===== src/rtl/ctrl_pkg.sv =====
// ctrl_pkg: constants shared by the multi-cycle control FSM and the
// downstream ALU-control stage (state encoding, one-hot ALU classes,
// opcode map, PC-source and ALU B-operand select encodings).
package ctrl_pkg;

  localparam int unsigned OPCODE_W   = 5;
  localparam int unsigned ALU_CODE_W = 5;

  typedef enum logic [3:0] {
    ST_RST      = 4'd0,
    ST_FETCH    = 4'd1,
    ST_DECODE   = 4'd2,
    ST_EXEC_R   = 4'd3,
    ST_EXEC_I   = 4'd4,
    ST_WB_ALU   = 4'd5,
    ST_MEM_ADDR = 4'd6,
    ST_MEM_RD   = 4'd7,
    ST_MEM_WR   = 4'd8,
    ST_WB_MEM   = 4'd9,
    ST_BRANCH   = 4'd10,
    ST_JUMP     = 4'd11,
    ST_HALT     = 4'd12
  } state_e;

  // One-hot ALU classes; ALU_FUNC defers to op_code[2:0] in ALU control.
  localparam logic [ALU_CODE_W-1:0] ALU_FUNC = 5'b00001;
  localparam logic [ALU_CODE_W-1:0] ALU_ADD  = 5'b00010;
  localparam logic [ALU_CODE_W-1:0] ALU_SUB  = 5'b00100;
  localparam logic [ALU_CODE_W-1:0] ALU_PASS = 5'b01000;
  localparam logic [ALU_CODE_W-1:0] ALU_CMP  = 5'b10000;  // reserved for compare instructions

  localparam logic [OPCODE_W-1:0] OP_ADDI = 5'b01000;
  localparam logic [OPCODE_W-1:0] OP_LW   = 5'b01001;
  localparam logic [OPCODE_W-1:0] OP_SW   = 5'b01010;
  localparam logic [OPCODE_W-1:0] OP_BEQ  = 5'b01011;
  localparam logic [OPCODE_W-1:0] OP_JMP  = 5'b01100;
  localparam logic [OPCODE_W-1:0] OP_HALT = 5'b11111;

  localparam logic [1:0] PC_SRC_ALU = 2'd0;
  localparam logic [1:0] PC_SRC_BR  = 2'd1;
  localparam logic [1:0] PC_SRC_JMP = 2'd2;

  localparam logic [1:0] SRC_B_REG = 2'd0;
  localparam logic [1:0] SRC_B_ONE = 2'd1;
  localparam logic [1:0] SRC_B_IMM = 2'd2;

  // R-type occupies the whole 00xxx quadrant.
  function automatic logic op_is_rtype(input logic [OPCODE_W-1:0] op);
    return (op[4:3] == 2'b00);
  endfunction

  function automatic logic op_is_legal(input logic [OPCODE_W-1:0] op);
    logic legal;
    legal = op_is_rtype(op);
    case (op)
      OP_ADDI, OP_LW, OP_SW, OP_BEQ, OP_JMP, OP_HALT: legal = 1'b1;
      default: ;
    endcase
    return legal;
  endfunction

endpackage


===== src/rtl/ctrl_decode.sv =====
// ctrl_decode: combinational state-to-control decoder for multicycle_ctrl.
// Ports: i_state (current FSM state), i_mem_ready, i_zero, i_opcode_legal
// (legality of the IR opcode, used in DECODE); o_* datapath enables,
// memory strobes, selects, one-hot ALU class, halted and illegal-op flags.
module ctrl_decode
  import ctrl_pkg::*;
(
  input  state_e                  i_state,
  input  logic                    i_mem_ready,
  input  logic                    i_zero,
  input  logic                    i_opcode_legal,
  output logic [ALU_CODE_W-1:0]   o_alu_code,
  output logic                    o_pc_write,
  output logic [1:0]              o_pc_src,
  output logic                    o_ir_write,
  output logic                    o_mem_read,
  output logic                    o_mem_write,
  output logic                    o_iord,
  output logic                    o_reg_write,
  output logic                    o_mem_to_reg,
  output logic [1:0]              o_alu_src_b,
  output logic                    o_halted,
  output logic                    o_illegal_op
);

  // Per-state control decode; everything idle with ALU_ADD by default.
  always_comb begin
    o_alu_code   = ALU_ADD;
    o_pc_write   = 1'b0;
    o_pc_src     = PC_SRC_ALU;
    o_ir_write   = 1'b0;
    o_mem_read   = 1'b0;
    o_mem_write  = 1'b0;
    o_iord       = 1'b0;
    o_reg_write  = 1'b0;
    o_mem_to_reg = 1'b0;
    o_alu_src_b  = SRC_B_REG;
    o_halted     = 1'b0;
    o_illegal_op = 1'b0;
    case (i_state)
      ST_FETCH: begin
        // Read strobe held while waiting; IR/PC load only on the ready cycle.
        o_mem_read  = 1'b1;
        o_alu_src_b = SRC_B_ONE;
        o_ir_write  = i_mem_ready;
        o_pc_write  = i_mem_ready;
      end
      ST_DECODE: begin
        o_alu_src_b  = SRC_B_IMM;
        o_illegal_op = ~i_opcode_legal;
      end
      ST_EXEC_R: begin
        o_alu_src_b = SRC_B_REG;
        o_alu_code  = ALU_FUNC;
      end
      ST_EXEC_I, ST_MEM_ADDR: begin
        o_alu_src_b = SRC_B_IMM;
      end
      ST_WB_ALU: begin
        o_reg_write = 1'b1;
      end
      ST_MEM_RD: begin
        o_mem_read = 1'b1;
        o_iord     = 1'b1;
      end
      ST_MEM_WR: begin
        o_mem_write = 1'b1;
        o_iord      = 1'b1;
      end
      ST_WB_MEM: begin
        o_reg_write  = 1'b1;
        o_mem_to_reg = 1'b1;
      end
      ST_BRANCH: begin
        o_alu_code  = ALU_SUB;
        o_alu_src_b = SRC_B_REG;
        o_pc_src    = PC_SRC_BR;
        o_pc_write  = i_zero;
      end
      ST_JUMP: begin
        o_alu_code = ALU_PASS;
        o_pc_src   = PC_SRC_JMP;
        o_pc_write = 1'b1;
      end
      ST_HALT: begin
        o_halted = 1'b1;
      end
      default: ;
    endcase
  end

endmodule


===== src/rtl/multicycle_ctrl.sv =====
// multicycle_ctrl: multi-cycle main control FSM (fetch/decode/execute/
// memory/writeback) with mem_ready stall handshake.
// Ports: clk, rst (sync active-high), ir_opcode, zero, mem_ready in;
// alu_code (one-hot), op_code (latched in DECODE), pc_write, pc_src,
// ir_write, mem_read, mem_write, iord, reg_write, mem_to_reg, alu_src_b,
// halted, illegal_op out.
// Build option MULTICYCLE_CTRL_PERF_EN adds cycle_cnt / instr_cnt counters.
module multicycle_ctrl
  import ctrl_pkg::*;
#(
  parameter int unsigned OPW  = 5,
  parameter int unsigned ALUW = 5
) (
  input  logic            clk,
  input  logic            rst,
  input  logic [OPW-1:0]  ir_opcode,
  input  logic            zero,
  input  logic            mem_ready,
  output logic [ALUW-1:0] alu_code,
  output logic [OPW-1:0]  op_code,
  output logic            pc_write,
  output logic [1:0]      pc_src,
  output logic            ir_write,
  output logic            mem_read,
  output logic            mem_write,
  output logic            iord,
  output logic            reg_write,
  output logic            mem_to_reg,
  output logic [1:0]      alu_src_b,
  output logic            halted,
  output logic            illegal_op
`ifdef MULTICYCLE_CTRL_PERF_EN
  ,
  output logic [31:0]     cycle_cnt,
  output logic [31:0]     instr_cnt
`endif
);

  state_e         r_state;
  logic [OPW-1:0] r_op_code;
  logic           w_opcode_legal;

  assign w_opcode_legal = op_is_legal(ir_opcode);
  assign op_code        = r_op_code;

  // State register, next-state logic and op_code latch.
  always_ff @(posedge clk) begin
    if (rst) begin
      r_state   <= ST_RST;
      r_op_code <= '0;
    end else begin
      case (r_state)
        ST_RST:      r_state <= ST_FETCH;
        ST_FETCH:    if (mem_ready) r_state <= ST_DECODE;
        ST_DECODE: begin
          r_op_code <= ir_opcode;
          if (op_is_rtype(ir_opcode)) begin
            r_state <= ST_EXEC_R;
          end else begin
            case (ir_opcode)
              OP_ADDI:      r_state <= ST_EXEC_I;
              OP_LW, OP_SW: r_state <= ST_MEM_ADDR;
              OP_BEQ:       r_state <= ST_BRANCH;
              OP_JMP:       r_state <= ST_JUMP;
              OP_HALT:      r_state <= ST_HALT;
              default:      r_state <= ST_FETCH;  // illegal: flagged, refetch
            endcase
          end
        end
        ST_EXEC_R, ST_EXEC_I: r_state <= ST_WB_ALU;
        ST_WB_ALU:   r_state <= ST_FETCH;
        ST_MEM_ADDR: r_state <= (r_op_code == OP_LW) ? ST_MEM_RD : ST_MEM_WR;
        ST_MEM_RD:   if (mem_ready) r_state <= ST_WB_MEM;
        ST_MEM_WR:   if (mem_ready) r_state <= ST_FETCH;
        ST_WB_MEM:   r_state <= ST_FETCH;
        ST_BRANCH:   r_state <= ST_FETCH;
        ST_JUMP:     r_state <= ST_FETCH;
        ST_HALT:     r_state <= ST_HALT;
        default:     r_state <= ST_RST;
      endcase
    end
  end

  ctrl_decode u_decode (
    .i_state        (r_state),
    .i_mem_ready    (mem_ready),
    .i_zero         (zero),
    .i_opcode_legal (w_opcode_legal),
    .o_alu_code     (alu_code),
    .o_pc_write     (pc_write),
    .o_pc_src       (pc_src),
    .o_ir_write     (ir_write),
    .o_mem_read     (mem_read),
    .o_mem_write    (mem_write),
    .o_iord         (iord),
    .o_reg_write    (reg_write),
    .o_mem_to_reg   (mem_to_reg),
    .o_alu_src_b    (alu_src_b),
    .o_halted       (halted),
    .o_illegal_op   (illegal_op)
  );

`ifdef MULTICYCLE_CTRL_PERF_EN
  logic [31:0] r_cycle_cnt;
  logic [31:0] r_instr_cnt;
  logic        w_retire;

  // Terminal states whose exit completes an instruction.
  assign w_retire = (r_state == ST_WB_ALU) || (r_state == ST_WB_MEM) ||
                    (r_state == ST_BRANCH) || (r_state == ST_JUMP)   ||
                    ((r_state == ST_MEM_WR) && mem_ready);

  // Performance counters; both wrap and hold in RST/HALT.
  always_ff @(posedge clk) begin
    if (rst) begin
      r_cycle_cnt <= '0;
      r_instr_cnt <= '0;
    end else begin
      if ((r_state != ST_RST) && (r_state != ST_HALT)) begin
        r_cycle_cnt <= r_cycle_cnt + 32'd1;
      end
      if (w_retire) begin
        r_instr_cnt <= r_instr_cnt + 32'd1;
      end
    end
  end

  assign cycle_cnt = r_cycle_cnt;
  assign instr_cnt = r_instr_cnt;
`endif

endmodule


===== config.mk =====
export PLATFORM = ihp-sg13g2
export DESIGN_NAME = multicycle_ctrl
export DESIGN_NICKNAME = d
export VERILOG_FILES = /design/src/rtl/ctrl_pkg.sv /design/src/rtl/ctrl_decode.sv /design/src/rtl/multicycle_ctrl.sv
export SDC_FILE = /design/constraint.sdc
export NUM_CORES = 1
export LEC_CHECK = 0
export ABC_AREA = 1
export BUFFER_PORTS_ARGS = -buffer_cell sg13g2_buf_2
export CAP_MARGIN = 20
export CORE_UTILIZATION = 35
export DETAILED_ROUTE_END_ITERATION = 8
export GPL_TIMING_DRIVEN = 0
export PLACE_DENSITY_LB_ADDON = 0.2
export SLEW_MARGIN = 20
export SYNTH_ARGS = -nofsm -noshare
export SYNTH_HDL_FRONTEND = slang
export SYNTH_SLANG_ARGS = --single-unit
export TNS_END_PERCENT = 5

===== constraint.sdc =====
create_clock -name clk -period 1.1 [get_ports clk]
set_input_delay 0.22 -clock clk [delete_from_list [all_inputs] [get_ports clk]]
set_output_delay 0.22 -clock clk [all_outputs]
set_load 0.01 [all_outputs]

==> metrics.md, run 1 <==
| Metric | Value |
|---|---|
| Placed Cells | `168` |
| Core Rows | `16` |
| Worst path slowest cell | `dfrbpq_2` |
| Gpl congestion | `0.4769` |
| Worst-Skew Late Latency | `0.16 ns` |
| IO Pins | `32` |
| Final count of negative-setup-slack endpoints | `3` |
| Vias | `969` |
| RSZ-0062 raised after global routing | `true` |
| Crit end category | `output pin` |
| CP Max Fanout | `3` |
| Post-Syn Area | `1361 sq um` |
| Routed length on Metal3 | `1.558 mm` |
| Yosys cell types | `16` |
| Failing checks | `setup timing` |
| Die W | `97.36 um` |
| Reg2reg end | `r_state[2]` |
| CTS tree | `done` |
| Fin area | `1909 sq um` |
| Crit path from | `r_state[0]` |
| First-pass GRT wire length | `5.378 mm` |
| Worst Path Class, Setup | `register to output pin` |
| DR WL Metal4 | `96 um` |
| Core Region | `3745 sq um` |
| Mapped Cells | `129` |
| Initial antenna violation count | `0` |
| Layout net count | `199` |
| Power per cell area | `902.7 nW/um^2` |
| Overall global routing resource usage | `5.150%` |
| Critical Path Max Stage Delay | `0.20 ns` |
| N_diodes | `0` |
| Final Hold Fails | `0` |
| CP top delay family | `simple AND/OR/NAND/NOR gates` |
| Final Max Tran Viols | `0` |
| Final wirelength | `3.388 mm` |
| Die ar. | `9478 sq um` |
| Vert. Die Dim | `97.36 um` |
| Hold Buf Count CTS | `0` |
| Number of cells on the critical path | `7` |
| Worst r2r src | `r_state[0]` |
| Final antenna-violating net count | `0` |
| Worst Hold Class | `input port to register` |
| I/O Buffers | `30` |
| Root buf cell | `buf_2` |
| Drt drc | `0` |
| Vias in the first global route | `923` |
| Buf/Inv on CP | `3` |
| Area Overhead vs Synth | `40.27%` |
| Worst Path Arrival | `0.92 ns` |
| Clk sinks | `9` |
| Post-synthesis sequential area ratio | `32.40%` |
| Worst reg2reg setup slack | `-0.01 ns` |
| Largest net degree at the start of global routing | `8` |
| R2R depth | `12` |
| Critical path endpoint | `illegal_op` |
| Max-slew headroom | `93.09%` |
| Total CTS buffers | `3` |
| Synth Register Bits | `9` |
| TAP cells | `0` |
| CTS clk-pin slew, worst paths | `0.06 ns` |
| Initial drt markers | `73` |
| H-tree lvl count | `1` |
| Crit path required time | `0.88 ns` |
| Share of layout cells above drive strength 1 | `29.10%` |
| Startpoint Class | `register` |
| Final hold slack | `0.1781 ns` |
| Avg WL per Cell | `17.93 um` |
| Layout Skew | `0.008194 ns` |
| Fmax | `0.8804 GHz` |
| Post-DP HPWL | `2.613 mm` |
| # fillers | `259` |
| Total grt overflow | `0` |
| DP Area | `1698 sq um` |
| Vias/cell | `5.127` |
| Routed length on Metal2 | `1.733 mm` |
| Worst vdd ir | `6.372 mV` |
| Avg Synthesized Cell Area | `10.55 sq um` |
| Max_cap viols | `0` |
| Synth warn | `1` |
| Crit-path cells | `inv_1 > nand2_2 > nor2_2 > buf_8 > nand3_1 > nor2_1 > buf_2` |
| Minimum clock period | `1.136 ns` |
| Clock Tree Buf Depth | `2` |
| First-pass DRT Iterations | `4` |
| Final WS setup | `-0.03591 ns` |
| Fin crit share | `103.3%` |
| Post-Layout Cell Count | `189` |
| Max-fanout violation count | `0` |
| Initial core utilization | `36.34%` |
| Setup WS pre-CTS | `-0.1060 ns` |
| Utilization after layout | `50.97%` |
| Leak | `117.7 nW` |
| Worst slew pin tran | `0.1733 ns` |
| Status | `finished with violations` |
==> metrics by stage <==
step | setup TNS, ns | power, mW
floorplan | 0 | 1.140
detailed placement | -0.1060 | 1.426
CTS | -0.08741 | 1.677
finish | -0.06148 | 1.723
global route | -0.8064 | 1.871
global placement | -0.04478 | 1.413
==> cell type report <==
class,count,area (sq um),area share (%)
clock buffer,3,27.22,1.426
inverter,18,105.2,5.513
clock inverter,1,5.443,0.2852
sequential,9,448.2,23.48
timing repair buffer,48,420.9,22.05
multi-input combinational,97,807.4,42.30
tie,10,72.58,3.802
buffer,3,21.77,1.141
==> power breakdown <==
group          internal (mW)  switching, mW  total (mW)
combinational          0.396          0.528       0.923
sequential             0.602         0.0646       0.667
clock                 0.0570         0.0757       0.133
total                   1.05          0.668        1.72
==> flip-flops by register name (all words and copies together) (netlist names) <==
signal   count
op_code      5
r_state      4
==> Yosys cell counts <==
cell type  number  area (sq um)
nand2_1        31         225.0
nor2_1         30         217.7
inv_1          16         87.09
a21oi_1        10         90.72
nand3_1        10         90.72
dfrbpq_1        9         440.9
nor2b_1         4         36.29
o21ai_1         4         36.29
buf_1           3         21.77
nor2_2          3         32.66
inv_2           2         14.52
nand2_2         2         21.77
nand2b_1        2         18.14
a21o_1          1         12.70
tiehi           1         7.258
tielo           1         7.258
==> how the worst min path moves through the flow <==
| stage | depth (start not counted) | startpoint | to | slack (ns) |
|---|---|---|---|---|
| global placement | 2 | op_code[0] | op_code[0] | 0.29 |
| global route | 2 | rst | op_code[1] | 0.16 |
| finish | 2 | rst | op_code[1] | 0.18 |
| detailed placement | 2 | op_code[0] | op_code[0] | 0.30 |
| floorplan | 1 | rst | op_code[1] | 0.27 |
| CTS | 2 | rst | op_code[1] | 0.17 |
==> routing by layer <==
metal   global-route usage [%]  up-vias  part of all wire [%]
Metal5                       0        -                     0
Metal4                  0.2118        0                   2.8
Metal3                   7.653       22                    46
Metal2                   13.55      436                    51
Metal1                       -      511                     -
==> logic make-up (layout without fill, tap and decap cells) <==
group | count (synthesis) | after routing | share of synthesized area (%)
and+or+nand+nor | 82 | 82 | 47.20
buffers and inverters | 21 | 73 | 9.067
AOI/OAI and AO/OA | 15 | 15 | 10.27
DFF | 9 | 9 | 32.40
other | 2 | 10 | 1.067
==> placed cells by master, fill, tap and decap left out, drive strengths merged <==
master / synthesis / final
a21oi: 10 / 10
nor2b: 4 / 4
a21o: 1 / 1
nor2: 33 / 33
nand3: 10 / 10
o21ai: 4 / 4
tielo: 1 / 1
inv: 18 / 19
nand2b: 2 / 2
dfrbpq: 9 / 9
tiehi: 1 / 9
nand2: 33 / 33
buf: 3 / 54
==> timing repair <==
| item | 4_1_cts | 5_1_grt |
|---|---|---|
| endpoints found under the setup margin | 10 | 17 |
| hold endpoints to repair | 0 | 0 |
| setup buffers | 13 | 5 |
| gates resized for setup | 12 | 5 |
| pin swaps | 4 | 1 |
(Power assumes the default switching activity.)
==> run 2: changes to the inputs <==
--- a/config.mk
+++ b/config.mk
@@ -8,6 +8,7 @@
 export ABC_AREA = 1
 export BUFFER_PORTS_ARGS = -buffer_cell sg13g2_buf_2
 export CAP_MARGIN = 20
+export CORE_MARGIN = 20
 export CORE_UTILIZATION = 35
 export DETAILED_ROUTE_END_ITERATION = 8
 export GPL_TIMING_DRIVEN = 0
==> constraint.sdc (replaced) <==
create_clock -name clk -period 1.2 [get_ports clk]
set_input_delay 0.24 -clock clk [delete_from_list [all_inputs] [get_ports clk]]
set_output_delay 0.24 -clock clk [all_outputs]
set_load 0.01 [all_outputs]
==> metrics.md, run 2 (synthesis results as in run 1) <==
| Metric | Value |
|---|---|
| Status | `completed` |
| Die W | `102.4 um` |
| Worst r2r src | `r_state[3]` |
| Worst Hold Class | `input port to register` |
| Vias/cell | `5.047` |
| Post-DP HPWL | `2.660 mm` |
| Crit end category | `output pin` |
| Commonest non-fill, non-tap cells in the layout | `buf_2, nand2_1, nor2_1` |
| CTS clk-pin slew, worst paths | `0.07 ns` |
| Final hold slack | `0.2006 ns` |
| Layout Skew | `0.006157 ns` |
| Core Rows | `15` |
| Avg WL per Cell | `18.37 um` |
| Vert. Die Dim | `102.4 um` |
| Hold wc startpoint | `rst` |
| Routed length on Metal3 | `1.558 mm` |
| Vias in the first global route | `901` |
| Initial antenna violation count | `0` |
| Most common cell after layout, fill and taps aside | `buf_2` |
| Final Max Tran Viols | `0` |
| Layout net count | `200` |
| DP Area | `1698 sq um` |
| Initial drt markers | `45` |
| Metal3 usage in global routing | `7.285%` |
| Root buf cell | `buf_2` |
| Crit path required time | `0.96 ns` |
| CP Max Fanout | `4` |
| Clk sinks | `9` |
| TAP cells | `0` |
| R2R depth | `8` |
| Max_cap viols | `0` |
| Overall global routing resource usage | `4.479%` |
| CTS tree | `done` |
| Worst reg2reg setup slack | `0.17 ns` |
| Post-Layout Cell Count | `190` |
| First-pass DRT Iterations | `4` |
| Gpl congestion | `0.5379` |
| Final wirelength | `3.491 mm` |
| Leak | `105.3 nW` |
| First-pass GRT wire length | `5.284 mm` |
| Share of layout cells above drive strength 1 | `26.84%` |
| Initial core utilization | `38.76%` |
| DR WL Metal4 | `72 um` |
| Fin area | `1901 sq um` |
| Area Overhead vs Synth | `39.73%` |
| Hold Crit Depth | `2` |
| Worst Path Class, Setup | `register to output pin` |
| Hold Crit Endpoint | `op_code[1]` |
| IO Pins | `32` |
| Grt Metal2 use | `11.11%` |
| Power per cell area | `835.1 nW/um^2` |
| Total grt overflow | `0` |
| GRT busiest layer | `Metal2` |
| Total CTS buffers | `3` |
| Startpoint Class | `register` |
| Final Hold Fails | `0` |
| Vias | `959` |
| Largest register FFs | `5` |
| Max-slew headroom | `93.71%` |
| Setup tns final | `0 ns` |
| Utilization after layout | `54.16%` |
| RSZ-0062 raised after global routing | `true` |
| Worst Path Arrival | `0.93 ns` |
| Routed length on Metal2 | `1.860 mm` |
| # fillers | `231` |
| Grt Metal4 use | `0%` |
| Clock Tree Buf Depth | `2` |
| H-tree lvl count | `1` |
| Fmax | `0.8525 GHz` |
| Core Region | `3511 sq um` |
| Reg2reg end | `r_state[0]` |
| Worst vdd ir | `10.49 mV` |
| Final antenna-violating net count | `0` |
| Max-fanout violation count | `0` |
| N_diodes | `0` |
| Final count of negative-setup-slack endpoints | `0` |
| Placed Cells | `168` |
| I/O Buffers | `30` |
| Drt drc | `0` |
| Largest net degree at the start of global routing | `9` |
| Worst slew pin tran | `0.1577 ns` |
| Die ar. | `10480 sq um` |
| Worst-Skew Late Latency | `0.16 ns` |
| Fin crit share | `97.75%` |
| Minimum clock period | `1.173 ns` |
## run 2: critical path: stages (launching register included)
cell	delay [ns]
dfrbpq_2	0.21
buf_2	0.08
nor2_1	0.10
inv_2	0.07
nor2_2	0.09
a21oi_1	0.08
nand2b_1	0.04
buf_2	0.09
## run 2: per-layer routing
metal	part of all wire (%)	vias to the layer above
Metal5	0	-
Metal4	2.1	0
Metal3	45	15
Metal2	53	434
Metal1	-	510
## run 2: layout make-up
class / instances / area, sq um / share of cell area, %
tie cells: 10 / 72.58 / 3.817
inverters: 18 / 105.2 / 5.534
flip-flops and latches: 9 / 448.2 / 23.57
clock inverters: 1 / 5.443 / 0.2863
multi-input cells: 97 / 792.9 / 41.70
plain buffers: 3 / 21.77 / 1.145
clock buffers: 3 / 27.22 / 1.431
repair buffers: 49 / 428.2 / 22.52
## run 2: what timing repair did
| action | 4_1_cts | 5_1_grt |
|---|---|---|
| hold buffers | 0 | 0 |
| pin swaps | 3 | 3 |
| setup buffers | 4 | 14 |
| setup endpoints to repair | 7 | 8 |
| hold endpoints to repair | 0 | 0 |
| resized for setup | 8 | 4 |
## run 2: report_power, final
| part | switching, mW | internal, mW |
|---|---|---|
| combinational | 0.487 | 0.366 |
| clock | 0.0734 | 0.0524 |
| sequential | 0.0571 | 0.552 |
| total | 0.618 | 0.970 |
## run 2: worst max-delay path by stage
stage / start / depth (start not counted) / end / slack [ns]
after floorplan: r_state[3] / 6 / pc_write / 0.22
after global routing: r_state[3] / 7 / illegal_op / -0.06
after detailed placement: r_state[3] / 7 / illegal_op / -0.03
final: r_state[2] / 7 / pc_write / 0.03
after global placement: r_state[3] / 6 / illegal_op / 0.05
after CTS: r_state[3] / 7 / illegal_op / 0.001
## run 2: metrics by stage
stage	worst slack [ns]	total power [mW]
after floorplan	0.2214	1.045
after global placement	0.05221	1.296
after detailed placement	-0.02897	1.308
after CTS	0.001361	1.495
after global routing	-0.06122	1.718
final	0.02696	1.588
==> run 3: changes to the inputs <==
--- a/config.mk
+++ b/config.mk
@@ -8,11 +8,12 @@
 export ABC_AREA = 1
 export BUFFER_PORTS_ARGS = -buffer_cell sg13g2_buf_2
 export CAP_MARGIN = 20
-export CORE_MARGIN = 20
-export CORE_UTILIZATION = 35
+export CORE_AREA = 20 20 83 86
 export DETAILED_ROUTE_END_ITERATION = 8
+export DIE_AREA = 0 0 103 106
 export GPL_TIMING_DRIVEN = 0
 export PLACE_DENSITY_LB_ADDON = 0.2
+export RECOVER_POWER = 100
 export SLEW_MARGIN = 20
 export SYNTH_ARGS = -nofsm -noshare
 export SYNTH_HDL_FRONTEND = slang
==> metrics.md, run 3 (synthesis results as in run 1) <==
| Metric | Value |
|---|---|
| Initial drt markers | `107` |
| Area Overhead vs Synth | `39.33%` |
| Max_cap viols | `0` |
| Initial antenna violation count | `0` |
| Core Region | `3774 sq um` |
| Vert. Die Dim | `106 um` |
| TAP cells | `0` |
| Clk sinks | `9` |
| RSZ-0062 raised after global routing | `true` |
| Worst Hold Class | `input port to register` |
| Fin area | `1896 sq um` |
| N_diodes | `0` |
| Largest net degree at the start of global routing | `9` |
| Leak | `121.1 nW` |
| Fin crit share | `96.86%` |
| Hold Buf Count CTS | `0` |
| Status | `completed` |
| CTS tree | `done` |
| Vias in the first global route | `935` |
| Overall global routing resource usage | `4.364%` |
| Most common cell after layout, fill and taps aside | `buf_2` |
| # fillers | `260` |
| Vias | `961` |
| First-pass GRT wire length | `5.342 mm` |
| Worst-Skew Late Latency | `0.16 ns` |
| Setup tns final | `0 ns` |
| Final wirelength | `3.369 mm` |
| Clock Tree Buf Depth | `2` |
| DP Area | `1698 sq um` |
| Critical Path Max Stage Delay | `0.22 ns` |
| Initial core utilization | `36.06%` |
| Power per cell area | `824.4 nW/um^2` |
| Max-slew headroom | `93.09%` |
| Root buf cell | `buf_2` |
| Layout net count | `200` |
| Final antenna-violating net count | `0` |
| Final Hold Fails | `0` |
| Fmax | `0.8603 GHz` |
| Commonest non-fill, non-tap cells in the layout | `buf_2, nand2_1, nor2_1` |
| I/O Buffers | `30` |
| Worst vdd ir | `11.58 mV` |
| Minimum clock period | `1.162 ns` |
| Vias/cell | `5.058` |
| Worst slew pin tran | `0.1733 ns` |
| First-pass DRT Iterations | `4` |
| Share of layout cells above drive strength 1 | `24.74%` |
| CP dominant cell by count | `nor2_2` |
| Worst Path Class, Setup | `register to output pin` |
| Core Rows | `16` |
| Post-DP HPWL | `2.732 mm` |
| Total CTS buffers | `3` |
| Drt drc | `0` |
| Final Max Tran Viols | `0` |
| Crit end category | `output pin` |
| Layout Skew | `0.008094 ns` |
| Total grt overflow | `0` |
| Startpoint Class | `register` |
| Max-fanout violation count | `0` |
| Worst Path Arrival | `0.92 ns` |
| Die W | `103 um` |
| Worst path slowest cell | `dfrbpq_2` |
| CP Max Fanout | `5` |
| Final count of negative-setup-slack endpoints | `0` |
| Gpl congestion | `0.5403` |
| CTS clk-pin slew, worst paths | `0.06 ns` |
| Die ar. | `10920 sq um` |
| IO Pins | `32` |
| Avg WL per Cell | `17.73 um` |
| Largest register FFs | `5` |
| H-tree lvl count | `1` |
| Crit-path cells | `nor2_2 > inv_2 > nor2_2 > buf_8 > nand3_1 > nor2_1 > buf_2` |
| Crit path required time | `0.96 ns` |
==> run 3: changes by cell type in the layout (fill, tap and decap cells not counted) <==
cell / previous run / this run
nor2_1: 29 / 28
inv_1: 15 / 16
nor2_2: 4 / 5
inv_2: 4 / 3
buf_2: 34 / 30
buf_1: 20 / 24
==> run 3: per-stage QoR <==
| stage | total power [mW] | std cells | utilization [%] | worst slack (ns) | hold slack [ns] |
|---|---|---|---|---|---|
| floorplan | 1.045 | 137 | - | 0.2214 | 0.2927 |
| global placement | 1.298 | 167 | 44.81 | 0.03585 | 0.2940 |
| detailed placement | 1.312 | 168 | 45.00 | -0.05432 | 0.2951 |
| CTS | 1.517 | 183 | 48.65 | 0.0002679 | 0.1909 |
| global route | 1.698 | 190 | 50.24 | -0.04468 | 0.1884 |
| finish | 1.563 | 190 | 50.24 | 0.03765 | 0.1938 |
==> run 3: final timing paths <==
kind / from / end / slack (ns) / cells past startpoint
hold reg to reg: op_code[0] / op_code[0] / 0.31 / 2
setup reg to reg: r_state[3] / r_state[2] / 0.08 / 12
hold / removal: rst / op_code[1] / 0.19 / 2
setup / recovery: r_state[3] / illegal_op / 0.04 / 7
==> run 3: area by class of cell <==
cell class	count	area, sq um	share of cell area [%]
inverter	18	103.4	5.455
multi-input combinational	97	796.5	42.01
buffer	3	21.77	1.148
tie	10	72.58	3.828
sequential	9	448.2	23.64
clock inverter	1	5.443	0.2871
timing repair buffer	49	420.9	22.20
clock buffer	3	27.22	1.435
==> run 3: layer usage <==
metal | routed length [um] | global-route usage [%] | vias to the layer above | part of all wire, %
Metal4 | 166 | 0.09195 | 2 | 4.9
Metal2 | 1617 | 11.31 | 418 | 48
Metal1 | - | - | 512 | -
Metal3 | 1583 | 6.748 | 29 | 47
Metal5 | 1 | 0 | - | 0.030
==> run 3: power breakdown <==
group	internal (mW)	switching [mW]
Sequential	0.552	0.0486
Combinational	0.360	0.480
Clock	0.0523	0.0694
==> run 3: critical path: cells and delay by family (launching register included) <==
family	cells	cell delay [ns]
DFF	1	0.22
buffers and inverters	3	0.22
and+or+nand+nor	4	0.32
==> run 3: what timing repair did <==
action	in CTS	in global routing
pin swaps	3	3
setup buffers	11	8
endpoints found under the setup margin	7	11
resized for setup	6	7
